--- config.mk ---
export PLATFORM = ihp-sg13g2
export DESIGN_NAME = soma_array
export DESIGN_NICKNAME = d
export VERILOG_FILES = /design/src/rtl/soma_array.sv
export SDC_FILE = /design/constraint.sdc
export NUM_CORES = 1
export LEC_CHECK = 0
export BUFFER_PORTS_ARGS = -buffer_cell sg13g2_buf_1
export CORE_MARGIN = 20
export CORE_UTILIZATION = 30
export CTS_BUF_LIST = sg13g2_buf_2
export DETAILED_ROUTE_END_ITERATION = 10
export PLACE_DENSITY = 0.43
export SLEW_MARGIN = 10
export SYNTH_ARGS = -nofsm -noshare
export SYNTH_HDL_FRONTEND = slang
export SYNTH_SLANG_ARGS = --single-unit
--- constraint.sdc ---
create_clock -name clk -period 5.5 [get_ports clk]
set_input_delay 0.55 -clock clk [delete_from_list [all_inputs] [get_ports clk]]
set_output_delay 0.55 -clock clk [all_outputs]
set_load 0.005 [all_outputs]
--- src/rtl/soma_array.sv ---
`default_nettype none
// ============================================================================
// Module   : soma_array
// Purpose  : Time-multiplexed array of N_NEURON leaky integrate-and-fire
//            somas sharing one single-cycle arithmetic datapath. Each neuron
//            keeps its own potential, timestamps, DEACTIVE/ACTIVE/REFRACTORY
//            state and runtime-configurable threshold/leak/refractory/delay.
// Ports    : clk, rst (sync, active-low)
//            kill[N]            per-neuron force-to-DEACTIVE, level-sampled
//            cfg_*              per-neuron configuration write port
//            in_valid/in_ready  {in_id, in_weight, in_time} event input
//            out_valid/out_ready {out_id, out_time} spike output
//            o_wait / o_dead    per-neuron REFRACTORY / DEACTIVE flags
// Revision : 1.0 - initial release
// ============================================================================
module soma_array #(
  parameter int N_NEURON  = 4,
  parameter int W_V       = 16,
  parameter int W_W       = 8,
  parameter int W_T       = 8,
  parameter int DEF_V_TH  = 64,
  parameter int DEF_TAU   = 2,
  parameter int DEF_REFR  = 4,
  parameter int DEF_DELAY = 1,
  localparam int W_ID     = (N_NEURON > 1) ? $clog2(N_NEURON) : 1
) (
  input  logic                clk,
  input  logic                rst,
  input  logic [N_NEURON-1:0] kill,
  input  logic                cfg_we,
  input  logic [W_ID-1:0]     cfg_id,
  input  logic [W_V-1:0]      cfg_v_th,
  input  logic [3:0]          cfg_tau,
  input  logic [W_T-1:0]      cfg_refr,
  input  logic [W_T-1:0]      cfg_delay,
  input  logic                in_valid,
  output logic                in_ready,
  input  logic [W_ID-1:0]     in_id,
  input  logic [W_W-1:0]      in_weight,
  input  logic [W_T-1:0]      in_time,
  output logic                out_valid,
  input  logic                out_ready,
  output logic [W_ID-1:0]     out_id,
  output logic [W_T-1:0]      out_time,
  output logic [N_NEURON-1:0] o_wait,
  output logic [N_NEURON-1:0] o_dead
);

  typedef enum logic [1:0] {
    ST_DEACTIVE   = 2'd0,
    ST_ACTIVE     = 2'd1,
    ST_REFRACTORY = 2'd2
  } state_t;

  localparam logic [W_T-1:0]        c_SH_MAX = W_T'(W_V - 1);
  localparam logic signed [W_V-1:0] c_V_MAX  = {1'b0, {(W_V-1){1'b1}}};
  localparam logic signed [W_V-1:0] c_V_MIN  = {1'b1, {(W_V-1){1'b0}}};

  state_t                r_state     [N_NEURON];
  state_t                w_state_nxt [N_NEURON];
  logic signed [W_V-1:0] r_v         [N_NEURON];
  logic [W_T-1:0]        r_t_last    [N_NEURON];
  logic [W_T-1:0]        r_t_fire    [N_NEURON];
  logic signed [W_V-1:0] r_v_th      [N_NEURON];
  logic [3:0]            r_tau       [N_NEURON];
  logic [W_T-1:0]        r_refr      [N_NEURON];
  logic [W_T-1:0]        r_delay     [N_NEURON];

  logic w_in_id_ok;
  logic w_cfg_id_ok;

  // Ids can only be out of range when N_NEURON is not a power of two.
  generate
    if ((1 << W_ID) == N_NEURON) begin : g_id_full
      assign w_in_id_ok  = 1'b1;
      assign w_cfg_id_ok = 1'b1;
    end else begin : g_id_chk
      localparam logic [W_ID:0] c_N = (W_ID+1)'(N_NEURON);
      assign w_in_id_ok  = ({1'b0, in_id}  < c_N);
      assign w_cfg_id_ok = ({1'b0, cfg_id} < c_N);
    end
  endgenerate

  // Shared datapath operates on the neuron addressed by the incoming event.
  state_t                w_sel_state;
  logic signed [W_V-1:0] w_sel_v, w_sel_v_th, w_base_v, w_v_dec, w_v_new;
  logic [W_T-1:0]        w_sel_t_last, w_sel_t_fire, w_sel_refr, w_sel_delay;
  logic [3:0]            w_sel_tau;
  logic [W_T-1:0]        w_since_fire, w_base_t, w_dt, w_sh_raw, w_sh;
  logic [W_V:0]          w_sum;
  logic                  w_accept, w_hit, w_refr_done, w_integ, w_fire;

  assign w_sel_state  = r_state[in_id];
  assign w_sel_v      = r_v[in_id];
  assign w_sel_t_last = r_t_last[in_id];
  assign w_sel_t_fire = r_t_fire[in_id];
  assign w_sel_v_th   = r_v_th[in_id];
  assign w_sel_tau    = r_tau[in_id];
  assign w_sel_refr   = r_refr[in_id];
  assign w_sel_delay  = r_delay[in_id];

  assign in_ready  = !out_valid || out_ready;
  assign w_accept  = in_valid && in_ready;
  // A kill on the addressed neuron wins over the event.
  assign w_hit     = w_accept && w_in_id_ok && !kill[in_id];

  assign w_since_fire = in_time - w_sel_t_fire;
  assign w_refr_done  = (w_since_fire >= w_sel_refr);
  assign w_integ      = w_hit && ((w_sel_state == ST_ACTIVE) ||
                                  ((w_sel_state == ST_REFRACTORY) && w_refr_done));

  // Leaving REFRACTORY integrates from a zero potential, with the leak
  // interval measured from the firing time.
  assign w_base_v = (w_sel_state == ST_REFRACTORY) ? '0 : w_sel_v;
  assign w_base_t = (w_sel_state == ST_REFRACTORY) ? w_sel_t_fire : w_sel_t_last;
  assign w_dt     = in_time - w_base_t;
  assign w_sh_raw = w_dt >> w_sel_tau;
  assign w_sh     = (w_sh_raw > c_SH_MAX) ? c_SH_MAX : w_sh_raw;
  assign w_v_dec  = w_base_v >>> w_sh;

  // One guard bit detects overflow of the signed sum.
  assign w_sum   = {w_v_dec[W_V-1], w_v_dec} +
                   {{(W_V+1-W_W){in_weight[W_W-1]}}, in_weight};
  assign w_v_new = (w_sum[W_V] != w_sum[W_V-1]) ?
                   (w_sum[W_V] ? c_V_MIN : c_V_MAX) : w_sum[W_V-1:0];
  assign w_fire  = w_integ && (w_v_new >= w_sel_v_th);

  always_comb begin
    for (int i = 0; i < N_NEURON; i++) begin
      w_state_nxt[i] = r_state[i];
      if (kill[i]) begin
        w_state_nxt[i] = ST_DEACTIVE;
      end else if (w_hit && (in_id == W_ID'(i))) begin
        if (w_fire) begin
          w_state_nxt[i] = ST_REFRACTORY;
        end else if (w_integ) begin
          w_state_nxt[i] = ST_ACTIVE;
        end
      end
    end
  end

  always_ff @(posedge clk) begin
    for (int i = 0; i < N_NEURON; i++) begin
      if (!rst) begin
        r_state[i] <= ST_ACTIVE;
        o_wait[i]  <= 1'b0;
        o_dead[i]  <= 1'b0;
      end else begin
        r_state[i] <= w_state_nxt[i];
        o_wait[i]  <= (w_state_nxt[i] == ST_REFRACTORY);
        o_dead[i]  <= (w_state_nxt[i] == ST_DEACTIVE);
      end
    end
  end

  always_ff @(posedge clk) begin
    if (!rst) begin
      for (int i = 0; i < N_NEURON; i++) begin
        r_v[i]      <= '0;
        r_t_last[i] <= '0;
        r_t_fire[i] <= '0;
      end
    end else if (w_hit && (w_sel_state != ST_DEACTIVE)) begin
      r_t_last[in_id] <= in_time;
      if (w_integ) begin
        r_v[in_id] <= w_fire ? '0 : w_v_new;
        if (w_fire) begin
          r_t_fire[in_id] <= in_time;
        end
      end
    end
  end

  // Config registers are read by the datapath before this write lands.
  always_ff @(posedge clk) begin
    if (!rst) begin
      for (int i = 0; i < N_NEURON; i++) begin
        r_v_th[i]  <= W_V'(DEF_V_TH);
        r_tau[i]   <= 4'(DEF_TAU);
        r_refr[i]  <= W_T'(DEF_REFR);
        r_delay[i] <= W_T'(DEF_DELAY);
      end
    end else if (cfg_we && w_cfg_id_ok) begin
      r_v_th[cfg_id]  <= cfg_v_th;
      r_tau[cfg_id]   <= cfg_tau;
      r_refr[cfg_id]  <= cfg_refr;
      r_delay[cfg_id] <= cfg_delay;
    end
  end

  // Output register; a fire can only occur when it is free or draining.
  always_ff @(posedge clk) begin
    if (!rst) begin
      out_valid <= 1'b0;
      out_id    <= '0;
      out_time  <= '0;
    end else if (w_fire) begin
      out_valid <= 1'b1;
      out_id    <= in_id;
      out_time  <= in_time + w_sel_delay;
    end else if (out_ready) begin
      out_valid <= 1'b0;
    end
  end

endmodule
`default_nettype wire

--- ihp-sg13g2_excerpts/config.mk ---
# Some lines of ihp-sg13g2/config.mk
# The design's config.mk overrides what is set with ?=.
export DONT_USE_CELLS += \
sg13g2_lgcp_1 \
sg13g2_sighold \
sg13g2_slgcp_1 \
sg13g2_dfrbp_2
export MIN_ROUTING_LAYER    ?= Metal2
export MAX_ROUTING_LAYER    ?= Metal5
--- ihp-sg13g2_excerpts/tech.lef ---
# Some lines of ihp-sg13g2/lef/sg13g2_tech.lef
LAYER Metal1
  TYPE ROUTING ;
  DIRECTION HORIZONTAL ;
  PITCH 0.42 ;
  WIDTH 0.16 ;
END Metal1
LAYER Metal2
  TYPE ROUTING ;
  DIRECTION VERTICAL ;
  PITCH 0.48 ;
  WIDTH 0.20 ;
END Metal2
LAYER Metal3
  TYPE ROUTING ;
  DIRECTION HORIZONTAL ;
  PITCH 0.42 ;
  WIDTH 0.20 ;
END Metal3
LAYER Metal4
  TYPE ROUTING ;
  DIRECTION VERTICAL ;
  PITCH 0.48 ;
  WIDTH 0.20 ;
END Metal4
LAYER Metal5
  TYPE ROUTING ;
  DIRECTION HORIZONTAL ;
  PITCH 0.42 ;
  WIDTH 0.20 ;
END Metal5
# Some lines of ihp-sg13g2/lef/sg13g2_stdcell.lef
SITE CoreSite
  CLASS CORE ;
  SIZE 0.48 BY 3.78 ;
END CoreSite
--- ihp-sg13g2_excerpts/setRC.tcl ---
# Some lines of ihp-sg13g2/setRC.tcl
# Resistance in kohm and capacitance in pF, per um of wire. Final timing uses extracted values instead.
set_layer_rc -layer Metal2 -resistance 2.53519E-03 -capacitance 1.69121E-04
set_layer_rc -layer Metal3 -resistance 1.54329E-03 -capacitance 1.82832E-04
set_layer_rc -layer Metal4 -resistance 6.31424E-04 -capacitance 1.66454E-04
set_layer_rc -layer Metal5 -resistance 6.84051E-04 -capacitance 8.57431E-05
set_wire_rc -signal -resistance 2.07259E-03 -capacitance 1.73072E-04
set_wire_rc -clock -resistance 2.48603E-03 -capacitance 1.44812E-04
--- ihp-sg13g2_excerpts/cells.lib ---
/* An excerpt, not the whole library; the values are those that the flow read. It holds, for a
   selection of cell families, the type with the most instances after synthesis. It also covers part
   of the worst setup path after synthesis. Some of that path's arcs have their delay table, with
   only the index points near the path's slews and loads. Of an arc's conditions, only those that
   set its delay on the path are kept. Everything else is left out. */
/* ihp-sg13g2/lib/sg13g2_stdcell_typ_1p20V_25C.lib */
library (sg13g2_stdcell_typ_1p20V_25C) {
  delay_model : table_lookup;
  capacitive_load_unit (1,pf);
  leakage_power_unit : "1pW";
  time_unit : "1ns";
  voltage_unit : "1V";
  input_threshold_pct_fall : 50;
  input_threshold_pct_rise : 50;
  nom_temperature : 25;
  nom_voltage : 1.2;
  output_threshold_pct_fall : 50;
  output_threshold_pct_rise : 50;
  slew_lower_threshold_pct_fall : 20;
  slew_lower_threshold_pct_rise : 20;
  slew_upper_threshold_pct_fall : 80;
  slew_upper_threshold_pct_rise : 80;
  operating_conditions (sg13g2_stdcell_typ_1p20V_25C) {
    process : 1;
    temperature : 25;
    voltage : 1.2;
  }
  lu_table_template (TIMING_DELAY_7x7ds1) {
    variable_1 : input_net_transition;
    variable_2 : total_output_net_capacitance;
  }
  cell (sg13g2_a221oi_1) {
    area : 14.5152;
    pin (Y) {
      direction : "output";
      function : "!((A1*A2)+(B1*B2)+C1)";
      max_capacitance : 0.3;
      timing () {
        related_pin : "B1";
        timing_sense : negative_unate;
        timing_type : combinational;
        when : "(A1 * !A2 * B2 * !C1)";
        cell_rise (TIMING_DELAY_7x7ds1) {
          index_1 ("0.0186, 0.0966");
          index_2 ("0.001, 0.0234");
          values ( \
            "0.0954356, 0.296232", \
            "0.122105, 0.32595" \
          );
        }
      }
    }
    pin (A1) {
      direction : "input";
      capacitance : 0.00296655;
    }
    pin (A2) {
      direction : "input";
      capacitance : 0.00300247;
    }
    pin (B1) {
      direction : "input";
      capacitance : 0.00292453;
    }
    pin (B2) {
      direction : "input";
      capacitance : 0.00302059;
    }
    pin (C1) {
      direction : "input";
      capacitance : 0.0028559;
    }
  }
  cell (sg13g2_and3_2) {
    area : 12.7008;
    pin (X) {
      direction : "output";
      function : "(A*B*C)";
      max_capacitance : 0.6;
      timing () {
        related_pin : "B";
        timing_sense : positive_unate;
        timing_type : combinational;
        cell_rise (TIMING_DELAY_7x7ds1) {
          index_1 ("0.0186, 0.0966, 0.174");
          index_2 ("0.001, 0.0468");
          values ( \
            "0.121094, 0.210044", \
            "0.153584, 0.242931", \
            "0.179479, 0.270298" \
          );
        }
      }
    }
    pin (A) {
      direction : "input";
      capacitance : 0.00255446;
    }
    pin (B) {
      direction : "input";
      capacitance : 0.00252396;
    }
    pin (C) {
      direction : "input";
      capacitance : 0.00252784;
    }
  }
  cell (sg13g2_buf_1) {
    area : 7.2576;
    cell_leakage_power : 110.317;
    pin (X) {
      direction : "output";
      function : "A";
      max_capacitance : 0.3;
    }
    pin (A) {
      direction : "input";
      capacitance : 0.00226339;
    }
  }
  cell (sg13g2_buf_4) {
    area : 14.5152;
    pin (X) {
      direction : "output";
      function : "A";
      max_capacitance : 1.2;
      timing () {
        related_pin : "A";
        timing_sense : positive_unate;
        timing_type : combinational;
        cell_rise (TIMING_DELAY_7x7ds1) {
          index_1 ("0.0186, 0.0966");
          index_2 ("0.001, 0.0936");
          values ( \
            "0.0708627, 0.146472", \
            "0.112562, 0.189354" \
          );
        }
      }
    }
    pin (A) {
      direction : "input";
      capacitance : 0.00370215;
    }
  }
  cell (sg13g2_dfrbpq_1) {
    area : 48.9888;
    cell_leakage_power : 510.516;
    pin (Q) {
      direction : "output";
      function : "IQ";
      max_capacitance : 0.3;
    }
    pin (CLK) {
      direction : "input";
      capacitance : 0.00276968;
    }
    pin (D) {
      direction : "input";
      capacitance : 0.00141962;
    }
    pin (RESET_B) {
      direction : "input";
      capacitance : 0.00508666;
    }
    ff (IQ,IQN) {
      clear : "RESET_B'";
      clocked_on : "CLK";
      next_state : "D";
    }
  }
  cell (sg13g2_mux2_1) {
    area : 18.144;
    pin (X) {
      direction : "output";
      function : "(!S*A0)+(S*A1)";
      max_capacitance : 0.3;
      timing () {
        related_pin : "S";
        timing_sense : positive_unate;
        timing_type : combinational;
        when : "(!A0 * A1)";
        cell_fall (TIMING_DELAY_7x7ds1) {
          index_1 ("0.0186, 0.0966, 0.174");
          index_2 ("0.001, 0.0234");
          values ( \
            "0.108231, 0.174103", \
            "0.13872, 0.20482", \
            "0.160688, 0.228133" \
          );
        }
      }
      timing () {
        related_pin : "S";
        timing_sense : negative_unate;
        timing_type : combinational;
        when : "(A0 * !A1)";
        cell_fall (TIMING_DELAY_7x7ds1) {
          index_1 ("0.0186, 0.0966");
          index_2 ("0.001, 0.0234, 0.039");
          values ( \
            "0.138607, 0.204684, 0.240811", \
            "0.171992, 0.237997, 0.274246" \
          );
        }
      }
    }
    pin (A0) {
      direction : "input";
      capacitance : 0.00278055;
    }
    pin (A1) {
      direction : "input";
      capacitance : 0.00288461;
    }
    pin (S) {
      direction : "input";
      capacitance : 0.00505031;
    }
  }
  cell (sg13g2_nand2_1) {
    area : 7.2576;
    cell_leakage_power : 81.2456;
    pin (Y) {
      direction : "output";
      function : "!(A*B)";
      max_capacitance : 0.3;
    }
    pin (A) {
      direction : "input";
      capacitance : 0.00288593;
    }
    pin (B) {
      direction : "input";
      capacitance : 0.00297812;
    }
  }
  cell (sg13g2_nand4_1) {
    area : 10.8864;
    pin (Y) {
      direction : "output";
      function : "!(A*B*C*D)";
      max_capacitance : 0.3;
      timing () {
        related_pin : "D";
        timing_sense : negative_unate;
        timing_type : combinational;
        cell_rise (TIMING_DELAY_7x7ds1) {
          index_1 ("0.0186, 0.0966");
          index_2 ("0.001, 0.0234, 0.039");
          values ( \
            "0.0341768, 0.100116, 0.144279", \
            "0.0675785, 0.143957, 0.188561" \
          );
        }
      }
    }
    pin (A) {
      direction : "input";
      capacitance : 0.00287103;
    }
    pin (B) {
      direction : "input";
      capacitance : 0.00301034;
    }
    pin (C) {
      direction : "input";
      capacitance : 0.00302907;
    }
    pin (D) {
      direction : "input";
      capacitance : 0.00299934;
    }
  }
  cell (sg13g2_o21ai_1) {
    area : 9.072;
    cell_leakage_power : 126.64;
    pin (Y) {
      direction : "output";
      function : "!((A1+A2)*B1)";
      max_capacitance : 0.3;
      timing () {
        related_pin : "A1";
        timing_sense : negative_unate;
        timing_type : combinational;
        cell_rise (TIMING_DELAY_7x7ds1) {
          index_1 ("0.0186, 0.0966");
          index_2 ("0.001, 0.0234, 0.039");
          values ( \
            "0.0668415, 0.223627, 0.330984", \
            "0.0953483, 0.256032, 0.363672" \
          );
        }
      }
    }
    pin (A1) {
      direction : "input";
      capacitance : 0.00337155;
    }
    pin (A2) {
      direction : "input";
      capacitance : 0.0033406;
    }
    pin (B1) {
      direction : "input";
      capacitance : 0.00320963;
    }
  }
  cell (sg13g2_or3_1) {
    area : 12.7008;
    pin (X) {
      direction : "output";
      function : "(A+B+C)";
      max_capacitance : 0.3;
      timing () {
        related_pin : "B";
        timing_sense : positive_unate;
        timing_type : combinational;
        cell_rise (TIMING_DELAY_7x7ds1) {
          index_1 ("0.174, 0.3294, 0.6408");
          index_2 ("0.001, 0.0234");
          values ( \
            "0.126526, 0.195142", \
            "0.163857, 0.234807", \
            "0.215214, 0.293916" \
          );
        }
      }
    }
    pin (A) {
      direction : "input";
      capacitance : 0.00259423;
    }
    pin (B) {
      direction : "input";
      capacitance : 0.00252763;
    }
    pin (C) {
      direction : "input";
      capacitance : 0.00240308;
    }
  }
}
# Word-level counts from Yosys, hierarchy flattened

Memories as Yosys holds them, arrays and structs flattened.
Cells that the tools add are included.

Bitwise logic cells: 4
Shift-type cells: 2
Equality and inequality tests: 10
Add/subtract/negate cells: 4
Mux-type cells: 68
$lt $le $gt $ge: 4
Reductions and logical operators: 28

Operators by type and width:

| operator                                                       | number |
|---|---|
| two-way mux 16 bit                                             | 6 |
| two-way mux 2 bit                                              | 27 |
| two-way mux 8 bit                                              | 6 |
| OR reduction 16 bit                                            | 2 |
| OR reduction 8 bit                                             | 4 |
| two-way mux 1 bit                                              | 27 |
| adder 16 x 8 -> 17 bit                                         | 1 |
| greater-or-equal comparator 16 bit                             | 1 |
| >>> shifter 16 x 8 -> 16 bit                                   | 1 |
| subtractor 8 bit                                               | 2 |
| equality test 2 bit (second input constant)                    | 7 |
| logical AND 1 bit                                              | 10 |
| logical NOT 2 bit                                              | 5 |
| adder 8 bit                                                    | 1 |
| greater-or-equal comparator 8 bit                              | 1 |
| greater-than comparator 8 x 4 -> 1 bit (second input constant) | 1 |
| right shift 8 x 4 -> 8 bit                                     | 1 |
| equality test 2 x 1 -> 1 bit (second input constant)           | 2 |
| two-way mux 4 bit                                              | 1 |
| OR 1 bit                                                       | 4 |
| nonzero test 2 bit                                             | 2 |
| OR reduction 4 bit                                             | 1 |
| < comparator 2 x 3 -> 1 bit (second input constant)            | 1 |
| binary-select mux 1 bit (select 2 bit)                         | 1 |
| other kinds (3)                                                | 5 |

Register bits: 19
Memories kept: 8
Memory bits (writable): 280
Input port bits: 65

Memory list:

| name            | depth | bits a word | rd ports | clocked after Yosys merged registers in | wr ports | RTL line | source |
|---|---|---|---|---|---|---|---|
| r_v             | 4     | 16          | 1        | 0                                       | 4        | 61       | `logic signed [W_V-1:0] r_v [N_NEURON];` |
| r_v_th          | 4     | 16          | 1        | 0                                       | 4        | 64       | `logic signed [W_V-1:0] r_v_th [N_NEURON];` |
| r_delay         | 4     | 8           | 1        | 0                                       | 4        | 67       | `logic [W_T-1:0] r_delay [N_NEURON];` |
| r_refr          | 4     | 8           | 1        | 0                                       | 4        | 66       | `logic [W_T-1:0] r_refr [N_NEURON];` |
| r_t_fire        | 4     | 8           | 1        | 0                                       | 4        | 63       | `logic [W_T-1:0] r_t_fire [N_NEURON];` |
| r_t_last        | 4     | 8           | 1        | 0                                       | 4        | 62       | `logic [W_T-1:0] r_t_last [N_NEURON];` |
| 2 more memories | --    | --          | --       | --                                      | --       | --       |  |

# Depth between registers and ports, before layout

An unclocked memory read counts as a cell.

Depth in word-level cells: 20
Depth in mapped cells: 42
Mapped depth without buffers: 24

# Least setup slack after synthesis

OpenSTA, ideal clock, no wires.

Path type: input -> register
Start: input in_id[0]
End: memory r_t_fire[0][1]
Stages on the path: 37
Path slack: 0.453 ns
Arrival time: 4.925 ns
Cells stage by stage: buf_16 mux4_1 nand2b_1 buf_8 mux2_1 buf_4 o21ai_1 buf_4 nand4_1 nand4_1 buf_8 and3_2 buf_2 nor4_2 or2_1 buf_4 a221oi_1 buf_8 buf_16 mux2_1 a22oi_1 and4_1 buf_2 nand4_1 a221oi_1 nor3_1 buf_4 or4_1 a221oi_1 or3_1 nand4_1 or4_1 buf_4 a21oi_2 a21o_1 buf_8 mux2_1

RTL lines:

| item            | RTL line | source |
|---|---|---|
| start, declared | 38       | `input logic [W_ID-1:0] in_id,` |
| end, declared   | 63       |  |

# The excerpt's cells in the synthesized netlist

Cells by type:

| cell             | number | area of all instances (µm²) |
|---|---|---|
| nand2_1          | 509    | 3,694.1 |
| dfrbpq_1         | 299    | 14,647.7 |
| o21ai_1          | 249    | 2,258.9 |
| buf_1            | 169    | 1,226.5 |
| mux2_1           | 84     | 1,524.1 |
| a221oi_1         | 34     | 493.5 |
| buf_4            | 24     | 348.4 |
| nand4_1          | 13     | 141.5 |
| or3_1            | 11     | 139.7 |
| and3_2           | 3      | 38.1 |
| other types (31) | 894    | 11,335.7 |
| all cells        | 2,289  | 35,848.3 |

# Slew, load and delay along the worst setup path after synthesis

OpenSTA, ideal clock, no wires.

Path type: input -> register
Arrival at the input port: 0.5500 ns

Arcs:

| cell              | timing arc | edge in and out | input transition (ns) | output load (pF) | arc delay (ns) | output arrival (ns) |
|---|---|---|---|---|---|---|
| buf_16            | A to X     | rise to rise    | 0.0000                | 0.0828           | 0.0631         | 0.6131 |
| mux4_1            | S0 to X    | rise to fall    | 0.0336                | 0.0112           | 0.2395         | 0.8526 |
| nand2b_1          | A_N to Y   | fall to fall    | 0.0637                | 0.0084           | 0.1132         | 0.9658 |
| buf_8             | A to X     | fall to fall    | 0.0662                | 0.0484           | 0.1026         | 1.0685 |
| mux2_1            | S to X     | fall to fall    | 0.0349                | 0.0036           | 0.1221         | 1.1906 |
| buf_4             | A to X     | fall to fall    | 0.0378                | 0.0258           | 0.0889         | 1.2795 |
| o21ai_1           | A1 to Y    | fall to rise    | 0.0350                | 0.0039           | 0.0930         | 1.3724 |
| buf_4             | A to X     | rise to rise    | 0.0761                | 0.0174           | 0.1152         | 1.4876 |
| nand4_1           | B to Y     | rise to fall    | 0.0370                | 0.0029           | 0.0924         | 1.5800 |
| nand4_1           | D to Y     | fall to rise    | 0.0768                | 0.0087           | 0.0845         | 1.6645 |
| buf_8             | A to X     | rise to rise    | 0.0691                | 0.0260           | 0.0902         | 1.7547 |
| and3_2            | B to X     | rise to rise    | 0.0287                | 0.0027           | 0.1285         | 1.8832 |
| [... 13 more ...] | --         | --              | --                    | --               | --             | -- |
| nor3_1            | A to Y     | rise to fall    | 0.1771                | 0.0036           | 0.0876         | 3.4710 |
| buf_4             | A to X     | fall to fall    | 0.0566                | 0.0321           | 0.1024         | 3.5734 |
| or4_1             | B to X     | fall to fall    | 0.0400                | 0.0029           | 0.1961         | 3.7695 |
| a221oi_1          | B1 to Y    | fall to rise    | 0.0422                | 0.0112           | 0.1956         | 3.9651 |
| or3_1             | B to X     | rise to rise    | 0.2087                | 0.0031           | 0.1414         | 4.1065 |
| nand4_1           | B to Y     | rise to fall    | 0.0308                | 0.0052           | 0.1092         | 4.2156 |
| or4_1             | B to X     | fall to fall    | 0.0989                | 0.0036           | 0.2183         | 4.4340 |
| buf_4             | A to X     | fall to fall    | 0.0439                | 0.0265           | 0.0923         | 4.5263 |
| a21oi_2           | A2 to Y    | fall to rise    | 0.0356                | 0.0056           | 0.0708         | 4.5971 |
| a21o_1            | B1 to X    | rise to rise    | 0.0598                | 0.0087           | 0.0940         | 4.6910 |
| buf_8             | A to X     | rise to rise    | 0.0506                | 0.0408           | 0.0871         | 4.7781 |
| mux2_1            | S to X     | rise to fall    | 0.0349                | 0.0014           | 0.1468         | 4.9250 |

Arrival time: 4.9250 ns
Data required time: 5.3780 ns
Path slack: 0.4531 ns

==> key figures <==
Logic synthesis
  – Gate Count Post-Synth: around 2.3k
  – Synth unique cells: 41
  – Post-synthesis sequential area ratio: between 40% and 50%
  – Xor/xnor share of the synthesized area: roughly 2.1%
  – Post-synthesis mux area share: roughly an eighth
  – Main synth FF type: dfrbpq_1
  – Largest family of logic cells by synthesized area: simple AND/OR/NAND/NOR gates
  – Yosys reg bits: between 200 and 300
  – Synth warnings: 1
  – Complex-gate fraction of the synthesized area: between 10% and 20%
  – Simple-gate share of the synthesized area: between 20% and 30%
  – Avg Cell Area, Syn: 15.7 µm²
  – Synthesized cell area: between 30000 and 40000 µm²

STA
  – Fin crit share: between 90% and 100%
  – Clk_skew: between 0.05 and 0.06 ns
  – Final Max Slew Viols: 0
  – Max frequency: approximately 190 MHz
  – Max_slew headroom: 77.7%
  – RSZ-0062 raised after global routing: false
  – Final worst slack: 0.301 ns
  – Worst-margin pin slew: 0.559 ns
  – Final setup TNS: 0 ns
  – Pins over their fanout limit: 1
  – Final Setup Violations: 0
  – Crit path time final: about 5.2 ns
  – Endpoints failing hold: 0

Placed design
  – Dpl cell area: between 40000 and 50000 µm²
  – Routability cong.: 0.507
  – Pre-CTS WS: -0.339 ns
  – IO Port Bufs: 84
  – Hpwl dp: about 71000 µm

Clocking
  – Clk slew on worst S/H paths: around 0.05 ns
  – Inserted Clock Buffers: 97
  – Clock Tree Root: buf_2
  – CTS H-tree lvls: 4
  – Clock sinks: between 200 and 300
  – Max clock buf depth: 3
  – CTS tree: done
  – Later-pin clock latency in the skew report: roughly 0.65 ns

GRT
  – Metal4 Resource Use GR: 0%
  – Initial antenna violation count: 0
  – GR Util All Layers: under 10%
  – Metal3 Use GR: between 10% and 20%
  – GR peak layer: Metal2
  – Metal2 Usage GRT: between 10% and 20%
  – Largest net degree at the start of global routing: 17
  – First-pass GRT wire length: ~130000 µm
  – Gr ovfl total: 0
  – Vias in the first global route: about 18k

Layout
  – Post-route cell area: roughly 42000 µm²
  – Nets: ~3.1k
  – Share of cells above drive strength 1: between 7 and 8%
  – Commonest cells after routing, fill and taps aside: buf_1 (514), nand2_1 (508), tiehi (299), dfrbpq_1 (295), o21ai_1 (249)
  – Area taken by multi-input logic gates: ~18000 µm²
  – Leading cell type in the layout, fill and taps excluded: buf_1
  – Reg area: roughly 15000 µm²
  – Antenna diodes: 0
  – Fillcell total: a little under 8k
  – Layout overhead on the synthesized area: 16.1%

Die
  – Row count: 90
  – Well tap count: 0
  – Die Area: about 150000 µm²
  – IO Pins: 85
  – Die W: just under 400 µm
  – Core region area: between 100000 and 150000 µm²
  – Starting Density: a little under a third
  – Die Y: between 300 and 400 µm

Critical path
  – Slowest library cell on the worst path: mux4_1
  – CP peak stage delay: 0.24 ns
  – Critical path peak fanout: 8
  – Startpoint class of the critical path: register
  – Crit path kind: reg -> reg
  – Crit. End Element: register
  – Worst path required time: 5.98 ns
  – Arrival time worst endpoint: 5.68 ns

Drt
  – Routed wl Metal4: 1090 µm
  – DR vias/cell: a little under 6
  – Final antenna-violating net count: 0
  – Wire per inst: 29.0 µm
  – Metal2 WL: 44100 µm
  – Drt first pass iters: 4
  – Drt drc: 0
  – Via count: approximately 18k
  – Routed WL: 88900 µm
  – Metal3 WL post-DR: 43700 µm
  – 1st-iter DRT viols: 679

Run
  – Total of max-cap violations: 0

Power
  – Leak: 4850 nW
  – Tot Pwr: around 5 mW
  – Pwr Density: between 100 and 150 nW/µm²
  – Max VDD drop: slightly above 0.003 V

Min path
  – Hold Crit Class: in -> reg

Run status
  – Failing checks: max-fanout violations
  – Outcome: complete, but fails checks
[stage by stage]
stage	utilization [%]	hold WS [ns]	std cells
after floorplan	-	0.262	2587
after global placement	34.3	0.272	2916
after detailed placement	34.3	0.277	2916
after CTS	35.2	0.0541	3046
after global routing	35.5	0.00159	3071
final	35.5	0.139	3071
[power by group]
group / internal (mW) / total [mW] / switching, mW
clock: 0.366 / 0.975 / 0.605
sequential: 2.99 / 3.02 / 0.0235
combinational: 0.469 / 1.04 / 0.568
[state kept, by name, indices dropped and copies added, names as in the netlist]
| signal | cells |
|---|---|
| r_tau | 16 |
| r_t_fire | 32 |
| out_id | 2 |
| o_dead | 4 |
| r_delay | 32 |
| r_refr | 32 |
| r_state | 8 |
| r_t_last | 32 |
| out_valid | 1 |
| r_v_th | 64 |
| out_time | 8 |
| r_v | 64 |
| o_wait | 4 |
[cells in the mapped netlist, types with 13 or more instances]
cell type	number	area, µm²
nor4_1	15	163
buf_1	169	1230
nor3_1	57	517
nand3_1	46	417
xnor2_1	44	639
buf_8	22	519
buf_2	38	345
a21oi_1	139	1260
mux2_1	84	1520
nand4_1	13	142
and4_1	13	189
a22oi_1	17	184
a221oi_1	34	494
mux4_1	81	3090
a21o_1	32	406
and2_1	97	880
dfrbpq_1	299	14600
nand2b_1	51	463
o21ai_1	249	2260
inv_1	62	337
nor2_1	102	740
buf_4	24	348
nand2_1	509	3690
[worst max-delay path, delay by kind of cell, from the launching register on]
kind	cells	cell delay [ns]
buf+inv	15	1.74
mux	3	0.67
compound gates	12	1.49
simple gates	9	0.91
flops	1	0.23
[repair_timing]
item	4_1_cts	5_1_grt
hold buffers	0	7
endpoints found under the hold margin	0	10
gates resized for setup	0	22
setup buffers	0	18
endpoints found under the setup margin	0	119
[final timing paths]
kind                                 start                          to  slack, ns  cells past startpoint
setup reg to reg  r_state[3][1]$_SDFF_PN0_    r_v[0][13]$_SDFFCE_PN0P_       0.30                     39
hold / removal                 cfg_v_th[2]  r_v_th[0][2]$_SDFFCE_PN0P_       0.14                      3
setup / recovery  r_state[3][1]$_SDFF_PN0_    r_v[0][13]$_SDFFCE_PN0P_       0.30                     39
hold reg to reg   r_v[1][11]$_SDFFCE_PN0P_    r_v[1][11]$_SDFFCE_PN0P_       0.29                      2
[per-layer routing]
metal   share of wire, %  vias to the layer above
Metal1                 -                     9338
Metal2                50                     8242
Metal3                49                      199
Metal4               1.2                        6
Metal5             0.051                        -
[area by class of cell]
class                           instances  area share [%]
Clock buffer                           97            2.11
Clock inverter                         33           0.466
Inverter                               62           0.811
Multi-Input combinational cell       1668            43.7
Sequential cell                       299            35.2
Tie cell                              299            5.21
Timing Repair Buffer                  613            12.5
[logic make-up (layout without fill, tap and decap cells)]
family                    Yosys count  count (layout)
AOI/OAI and AO/OA                 483             483
DFF                               299             299
xor gates and xnor gates           51              51
muxes                             165             165
other                               1             299
buffers and inverters             321             805
and+or+nand+nor                   969             969
Note: power is estimated with default switching activity, not from simulation.
